[src/rtl/bp_pkg.sv]
// Shared branch-predictor definitions: default geometry, PHT controller states
// and the 2-bit saturating counter update.
package bp_pkg;

    localparam int IDX_W_DEF  = 12;
    localparam int GHR_W_DEF  = 12;
    localparam int QDEPTH_DEF = 4;

    typedef enum logic [1:0] {
        ST_INIT   = 2'd0,
        ST_IDLE   = 2'd1,
        ST_UPD_RD = 2'd2,
        ST_UPD_WR = 2'd3
    } pht_state_e;

    function automatic logic [1:0] sat2(input logic [1:0] cnt, input logic taken);
        logic [1:0] res;
        if (taken) begin
            res = (cnt == 2'b11) ? 2'b11 : cnt + 2'b01;
        end else begin
            res = (cnt == 2'b00) ? 2'b00 : cnt - 2'b01;
        end
        return res;
    endfunction

endpackage

[src/rtl/pht_upd_fifo.sv]
// Small in-order FIFO of resolved-branch updates {idx, taken}; the head entry
// stays stable until popped so a read-modify-write can use it for several cycles.
module pht_upd_fifo #(
    parameter int IDX_W  = 12,
    parameter int QDEPTH = 4,
    parameter int CNT_W  = $clog2(QDEPTH + 1)
) (
    input  logic             clk,
    input  logic             rst_n,
    input  logic             push,
    input  logic [IDX_W-1:0] push_idx,
    input  logic             push_taken,
    input  logic             pop,
    output logic             full,
    output logic             empty,
    output logic [CNT_W-1:0] count,
    output logic [IDX_W-1:0] head_idx,
    output logic             head_taken
);

    localparam int PTR_W = (QDEPTH > 1) ? $clog2(QDEPTH) : 1;

    logic [IDX_W:0]   mem_q [QDEPTH];
    logic [IDX_W:0]   mem_d [QDEPTH];
    logic [PTR_W-1:0] wr_ptr_q, wr_ptr_d;
    logic [PTR_W-1:0] rd_ptr_q, rd_ptr_d;
    logic [CNT_W-1:0] count_q, count_d;
    logic             push_ok_s, pop_ok_s;

    function automatic logic [PTR_W-1:0] next_ptr(input logic [PTR_W-1:0] p);
        logic [PTR_W-1:0] n;
        if (p == PTR_W'(QDEPTH - 1)) begin
            n = '0;
        end else begin
            n = p + PTR_W'(1);
        end
        return n;
    endfunction

    assign full       = (count_q == CNT_W'(QDEPTH));
    assign empty      = (count_q == '0);
    assign count      = count_q;
    assign head_idx   = mem_q[rd_ptr_q][IDX_W-1:0];
    assign head_taken = mem_q[rd_ptr_q][IDX_W];
    assign push_ok_s  = push & ~full;
    assign pop_ok_s   = pop & ~empty;

    // Next-state for storage, pointers and occupancy.
    always_comb begin
        mem_d    = mem_q;
        wr_ptr_d = wr_ptr_q;
        rd_ptr_d = rd_ptr_q;
        count_d  = count_q;
        if (push_ok_s) begin
            mem_d[wr_ptr_q] = {push_taken, push_idx};
            wr_ptr_d        = next_ptr(wr_ptr_q);
        end else begin
            wr_ptr_d = wr_ptr_q;
        end
        if (pop_ok_s) begin
            rd_ptr_d = next_ptr(rd_ptr_q);
        end else begin
            rd_ptr_d = rd_ptr_q;
        end
        case ({push_ok_s, pop_ok_s})
            2'b10:   count_d = count_q + CNT_W'(1);
            2'b01:   count_d = count_q - CNT_W'(1);
            default: count_d = count_q;
        endcase
    end

    // FIFO state registers with synchronous active-low reset.
    always_ff @(posedge clk) begin
        if (!rst_n) begin
            for (int i = 0; i < QDEPTH; i++) begin
                mem_q[i] <= '0;
            end
            wr_ptr_q <= '0;
            rd_ptr_q <= '0;
            count_q  <= '0;
        end else begin
            mem_q    <= mem_d;
            wr_ptr_q <= wr_ptr_d;
            rd_ptr_q <= rd_ptr_d;
            count_q  <= count_d;
        end
    end

endmodule

[src/rtl/pht_access_ctrl.sv]
// Arbitrates the single-port gshare PHT between fetch lookups and buffered
// execute-stage counter updates; owns the GHR and the post-reset table sweep.
module pht_access_ctrl
    import bp_pkg::*;
#(
    parameter int IDX_W  = IDX_W_DEF,
    parameter int GHR_W  = GHR_W_DEF,
    parameter int QDEPTH = QDEPTH_DEF
) (
    input  logic             clk,
    input  logic             rst_n,
    input  logic             lk_valid,
    input  logic [31:0]      lk_pc,
    output logic             lk_ready,
    output logic             lk_resp_valid,
    output logic             lk_taken,
    output logic [IDX_W-1:0] lk_idx,
    input  logic             up_valid,
    input  logic [IDX_W-1:0] up_idx,
    input  logic             up_taken,
    output logic             up_ready,
    input  logic             mispredict,
    input  logic [GHR_W-1:0] mp_ghr,
    output logic             pht_en,
    output logic             pht_we,
    output logic [IDX_W-1:0] pht_addr,
    output logic [1:0]       pht_wdata,
    input  logic [1:0]       pht_rdata,
    output logic [GHR_W-1:0] ghr
);

    localparam int CNT_W = $clog2(QDEPTH + 1);

    pht_state_e       state_q, state_d;
    logic [IDX_W-1:0] init_ptr_q, init_ptr_d;
    logic [GHR_W-1:0] ghr_q, ghr_d;
    logic             resp_valid_q, resp_valid_d;
    logic [IDX_W-1:0] lk_idx_q, lk_idx_d;
    logic [1:0]       new_cnt_q, new_cnt_d;

    logic [IDX_W-1:0] lk_hash_s;
    logic             lk_taken_s;
    logic             upd_go_s;
    logic             pht_en_s, pht_we_s;
    logic [IDX_W-1:0] pht_addr_s;
    logic [1:0]       pht_wdata_s;
    logic             lk_ready_s;
    logic             fifo_push_s, fifo_pop_s;
    logic             fifo_full_s, fifo_empty_s;
    logic [CNT_W-1:0] fifo_count_s;
    logic [IDX_W-1:0] head_idx_s;
    logic             head_taken_s;
    logic             unused_pc_s;

    assign lk_hash_s   = lk_pc[IDX_W+1:2] ^ IDX_W'(ghr_q);
    assign unused_pc_s = ^{lk_pc[31:IDX_W+2], lk_pc[1:0]};
    // The read issued on the accept cycle returns in the response cycle.
    assign lk_taken_s  = resp_valid_q & pht_rdata[1];
    assign upd_go_s    = fifo_full_s | (~fifo_empty_s & ~lk_valid);
    assign fifo_push_s = up_valid & up_ready;

    pht_upd_fifo #(
        .IDX_W  (IDX_W),
        .QDEPTH (QDEPTH),
        .CNT_W  (CNT_W)
    ) u_fifo (
        .clk        (clk),
        .rst_n      (rst_n),
        .push       (fifo_push_s),
        .push_idx   (up_idx),
        .push_taken (up_taken),
        .pop        (fifo_pop_s),
        .full       (fifo_full_s),
        .empty      (fifo_empty_s),
        .count      (fifo_count_s),
        .head_idx   (head_idx_s),
        .head_taken (head_taken_s)
    );

    // Port sequencing FSM: sweep, then lookup vs. update arbitration and RMW.
    always_comb begin
        state_d      = state_q;
        init_ptr_d   = init_ptr_q;
        resp_valid_d = 1'b0;
        lk_idx_d     = lk_idx_q;
        new_cnt_d    = new_cnt_q;
        pht_en_s     = 1'b0;
        pht_we_s     = 1'b0;
        pht_addr_s   = '0;
        pht_wdata_s  = 2'b00;
        lk_ready_s   = 1'b0;
        fifo_pop_s   = 1'b0;
        case (state_q)
            ST_INIT: begin
                pht_en_s    = 1'b1;
                pht_we_s    = 1'b1;
                pht_addr_s  = init_ptr_q;
                pht_wdata_s = 2'b11;
                if (init_ptr_q == '1) begin
                    init_ptr_d = '0;
                    state_d    = ST_IDLE;
                end else begin
                    init_ptr_d = init_ptr_q + IDX_W'(1);
                end
            end
            ST_IDLE: begin
                if (upd_go_s) begin
                    pht_en_s   = 1'b1;
                    pht_addr_s = head_idx_s;
                    state_d    = ST_UPD_RD;
                end else if (lk_valid) begin
                    lk_ready_s   = 1'b1;
                    pht_en_s     = 1'b1;
                    pht_addr_s   = lk_hash_s;
                    lk_idx_d     = lk_hash_s;
                    // A redirect kills the response of a lookup accepted alongside it.
                    resp_valid_d = ~mispredict;
                end else begin
                    state_d = ST_IDLE;
                end
            end
            ST_UPD_RD: begin
                new_cnt_d = sat2(pht_rdata, head_taken_s);
                state_d   = ST_UPD_WR;
            end
            ST_UPD_WR: begin
                pht_en_s    = 1'b1;
                pht_we_s    = 1'b1;
                pht_addr_s  = head_idx_s;
                pht_wdata_s = new_cnt_q;
                fifo_pop_s  = 1'b1;
                state_d     = ST_IDLE;
            end
            default: begin
                state_d    = ST_INIT;
                init_ptr_d = '0;
            end
        endcase
    end

    // Speculative history: restore on redirect, otherwise shift in predictions.
    always_comb begin
        ghr_d = ghr_q;
        if (mispredict) begin
            ghr_d = mp_ghr;
        end else if (resp_valid_q) begin
            ghr_d = {ghr_q[GHR_W-2:0], lk_taken_s};
        end else begin
            ghr_d = ghr_q;
        end
    end

    // Port outputs are held quiet while reset is asserted so no write lands on the reset edge.
    always_comb begin
        if (rst_n) begin
            pht_en    = pht_en_s;
            pht_we    = pht_we_s;
            pht_addr  = pht_addr_s;
            pht_wdata = pht_wdata_s;
            lk_ready  = lk_ready_s;
            up_ready  = (state_q != ST_INIT) && (fifo_count_s != CNT_W'(QDEPTH));
        end else begin
            pht_en    = 1'b0;
            pht_we    = 1'b0;
            pht_addr  = '0;
            pht_wdata = 2'b00;
            lk_ready  = 1'b0;
            up_ready  = 1'b0;
        end
    end

    // Controller state registers with synchronous active-low reset.
    always_ff @(posedge clk) begin
        if (!rst_n) begin
            state_q      <= ST_INIT;
            init_ptr_q   <= '0;
            ghr_q        <= '0;
            resp_valid_q <= 1'b0;
            lk_idx_q     <= '0;
            new_cnt_q    <= 2'b00;
        end else begin
            state_q      <= state_d;
            init_ptr_q   <= init_ptr_d;
            ghr_q        <= ghr_d;
            resp_valid_q <= resp_valid_d;
            lk_idx_q     <= lk_idx_d;
            new_cnt_q    <= new_cnt_d;
        end
    end

    assign lk_resp_valid = resp_valid_q;
    assign lk_taken      = lk_taken_s;
    assign lk_idx        = lk_idx_q;
    assign ghr           = ghr_q;

endmodule

[config.mk]
export PLATFORM = ihp-sg13g2
export DESIGN_NAME = pht_access_ctrl
export DESIGN_NICKNAME = d
export VERILOG_FILES = /design/src/rtl/bp_pkg.sv /design/src/rtl/pht_upd_fifo.sv /design/src/rtl/pht_access_ctrl.sv
export SDC_FILE = /design/constraint.sdc
export NUM_CORES = 1
export LEC_CHECK = 0
export ABC_AREA = 1
export BUFFER_PORTS_ARGS = -buffer_cell sg13g2_buf_2
export CORE_UTILIZATION = 51
export DETAILED_ROUTE_END_ITERATION = 6
export HOLD_SLACK_MARGIN = 0.03
export MAX_ROUTING_LAYER = Metal4
export PLACE_DENSITY_LB_ADDON = 0.3
export SYNTH_ARGS = -nofsm -noshare
export SYNTH_HDL_FRONTEND = slang
export SYNTH_SLANG_ARGS = --single-unit
[constraint.sdc]
create_clock -name clk -period 1.1 [get_ports clk]
set_clock_uncertainty 0.05 [all_clocks]
set_input_delay 0.165 -clock clk [delete_from_list [all_inputs] [get_ports clk]]
set_output_delay 0.165 -clock clk [all_outputs]
set_load 0.05 [all_outputs]
==> summary.md <==
| Metric | Value |
|---|---|
| Clock network fraction of design power | 27.3% |
| Tap Count | 0 |
| Tmin final | 1.49 ns |
| Worst Path Buf+Inv | 4 |
| Synthesized-area fraction occupied by and/or/nand/nor cells | 18.5% |
| Port Buf Inserts | 87 |
| Pleak | 378 nW |
| Final HPWL DP | 16.8 mm |
| Mapped Cells | 637 |
| Multi-input logic area | 4270 sq um |
| Die span in y | 172 um |
| RSZ-0062 raised after global routing | yes |
| Number of max-cap violations | 0 |
| Multiplexer area fraction after synthesis | 0% |
| CTS tree | built |
| Largest net degree at the start of global routing | 17 |
| Drt drc | 0 |
| Fillcell total | 720 |
| CP startpoint kind | register |
| FP Rows | 35 |
| Critical-path maximum fanout | 5 |
| Logic pwr share | 6.7% |
| CTS max path bufs | 2 |
| Vias per inst | 5.55 |
| P_sw | 1.25 mW |
| Fmax achieved | 669 MHz |
| Sequential power share | 65.9% |
| Routed Antenna Nets | 0 |
| NumNets Final | 1041 |
| CP cell instances | inv_4, nand3_1, a21oi_2, buf_8, buf_1, a22oi_1, a21oi_2, buf_8 |
| Critical Path RT | 0.88 ns |
| Sequential Area | 4910 sq um |
| Final Slew Violations | 0 |
| Drt wl/cell | 23.4 um |
| Final WL | 23.1 mm |
| Non-filler instance count after layout | 987 |
| Main combinational cell family by area after synthesis | compound AO/OA/AOI/OAI gates |
| Final period utilization | 136% |
| Yosys reg bits | 100 |
| HP Class | input port to register |
| Synthesis-to-finish area growth | 45.5% |
| Worst slew pin tran | 0.268 ns |
| Sw Ratio | 16.6% |
| Layout cell share with drive strength beyond 1 | 28.7% |
| Dpl cells | 899 |
| Setup TNS | -20.95 ns |
| Compound-cell area share of the yosys netlist | 20.8% |
| Worst VDD drop | 0.0129 V |
| Total number of vias | 5475 |
| Pint | 6.29 mW |
| Sequential share of the synthesized area | 51.3% |
| Drt first pass iters | 4 |
| H-tree lvl count | 4 |
| Netlist cell types | 26 |
| Critical path class | register to output pin |
| Worst setup margin | -0.394 ns |
| Slew headroom | 89.3% |
| Core area | 18000 sq um |
| Antenna violations before repair | 0 |
| TritonCTS Buffers | 17 |
| Max-fanout violation count | 1 |
| WP data arrival | 1.28 ns |
| Mapped cell area | 9560 sq um |
| Total number of yosys warnings | 1 |
| Overall fraction of global-route tracks in use | 14.8% |
| Vias in the first global route | 5472 |
| Slowest cell delay on critical path | 0.20 ns |
| Clk root buf | buf_4 |
| CP endpoint kind | output pin |
| Io pins | 108 |
| Routability cong. | 0.719 |
| Avg Cell Area, Syn | 15.0 sq um |
| Starting DRC count in detailed routing | 304 |
| Kind of cell adding the most delay to the critical path | buffers and inverters |
| Failing checks | max-fanout violations, negative setup slack |
| Slowest-stage cell, CP | dfrbpq_2 |
| Finish-stage setup viols | 87 |
| Clk pin slew, worst setup/hold paths | 0.04 ns |
| Overflow after GRT | 0 |
| Initial Utilization | 53.0% |
| First-pass GRT wire length | 36.0 mm |
| CTS Sinks | 100 |
| Power per Cell Area | 542 nW/um^2 |
| Pwr Total | 7.54 mW |
| Antenna diode count | 0 |
| Post-synthesis xor/xnor area fraction | 1.97% |
| Die Width | 172 um |
| Total die area | 29500 sq um |
| Worst skew pair latency | 0.34 ns |
| Status | complete, but fails checks |
| Final Hold Viols | 0 |
## worst register-to-register path, delay by kind of cell, from the launching register on
kind,cells,stage delay (ns)
flip-flops,1,0.20
buffers and inverters,7,0.49
AND/OR/NAND/NOR,6,0.45
XOR/XNOR,1,0.10
## cells in the final DEF, fill, tap and decap left out, types with 9 or more instances in the layout
master	instances
tiehi	100
dfrbpq_1	96
buf_1	95
nand2_1	90
buf_2	89
o21ai_1	69
a21oi_1	69
inv_1	60
buf_8	55
a21oi_2	51
nand2_2	45
nor2_1	30
dlygate4sd3_1	26
a22oi_1	20
nand3_1	12
nor2_2	11
nor3_1	11
buf_4	10
xor2_1	9
## state kept, by name, indices dropped and copies added, names as in the netlist, 2 cells and up
register / flops
u_fifo.mem_q: 52
ghr: 12
init_ptr_q: 12
lk_idx: 12
u_fifo.count: 3
new_cnt_q: 2
state_q: 2
u_fifo.rd_ptr_q: 2
u_fifo.wr_ptr_q: 2
## timing repair
action | in CTS | in global routing
cloned | 0 | 0
gates resized for setup | 103 | 34
endpoints found under the hold margin | 62 | 0
setup buffers | 23 | 16
pin swaps | 29 | 22
setup endpoints to repair | 86 | 103
hold buffers | 26 | 0
## final timing paths
kind,startpoint,to,slack [ns],cells past startpoint
min,mp_ghr[0],ghr[0]$_SDFFE_PN0P_,0.05,3
min reg2reg,u_fifo.mem_q[22]$_SDFFE_PN0P_,u_fifo.mem_q[22]$_SDFFE_PN0P_,0.24,2
max reg2reg,state_q[1]$_SDFFE_PN0P_,u_fifo.count[0]$_SDFFE_PN0P_,-0.31,14
max,state_q[1]$_SDFFE_PN0P_,pht_addr[8],-0.39,8
## cells by family after synthesis
logic type	count (synthesis)
AOI/OAI and AO/OA	209
xor gates and xnor gates	13
buffers and inverters	98
DFF	100
other	1
and+or+nand+nor	216
## routing by layer
metal   GRT usage (%)  routed length (um)  vias to the layer above
Metal5              -                   0                        -
Metal4          0.646                1360                        0
Metal3           15.5                9210                      225
Metal2           27.9               12600                     2457
Metal1              -                   -                     2793
## synth_stat cells, drive strengths merged
| master | number | area [sq um] |
|---|---|---|
| nand2 | 135 | 1070 |
| a21oi | 120 | 1150 |
| dfrbpq | 100 | 4900 |
| o21ai | 69 | 626 |
| inv | 57 | 314 |
| buf | 41 | 388 |
| nor2 | 41 | 316 |
| a22oi | 20 | 217 |
| nor3 | 13 | 125 |
| nand3 | 12 | 109 |
| nor2b | 9 | 85.3 |
| xor2 | 9 | 131 |
| nand2b | 4 | 36.3 |
| xnor2 | 4 | 58.1 |
| and4 | 1 | 14.5 |
| nand4 | 1 | 10.9 |
| tiehi | 1 | 7.26 |
## stage by stage
stage | hold slack, ns | setup slack (ns) | instance area [sq um] | utilization [%]
5_1_grt | 0.0449 | -0.518 | 13900 | 77.1
4_1_cts | 0.0433 | -0.399 | 13600 | 75.5
6_report | 0.0497 | -0.394 | 13900 | 77.1
2_1_floorplan | 0.214 | -0.0390 | 10400 | -
3_5_place_dp | 0.231 | -0.168 | 11900 | 66.2
3_3_place_gp | 0.227 | -0.120 | 11900 | 66.2
## power groups by stage
stage	registers, mW	logic, mW	clock network (mW)
floorplan	5.06	0.188	0
global placement	5.03	0.384	0
detailed placement	5.03	0.394	0
CTS	4.97	0.484	2.09
global route	4.97	0.551	2.22
finish	4.97	0.509	2.06
## final cells by class
class,instances,share of cell area [%]
tie cells,100,5.22
flip-flops and latches,100,35.3
clock inverters,12,0.470
repair buffers,263,23.0
clock buffers,17,2.82
multi-input cells,438,30.7
inverters,57,2.50
(Power assumes the default switching activity.)
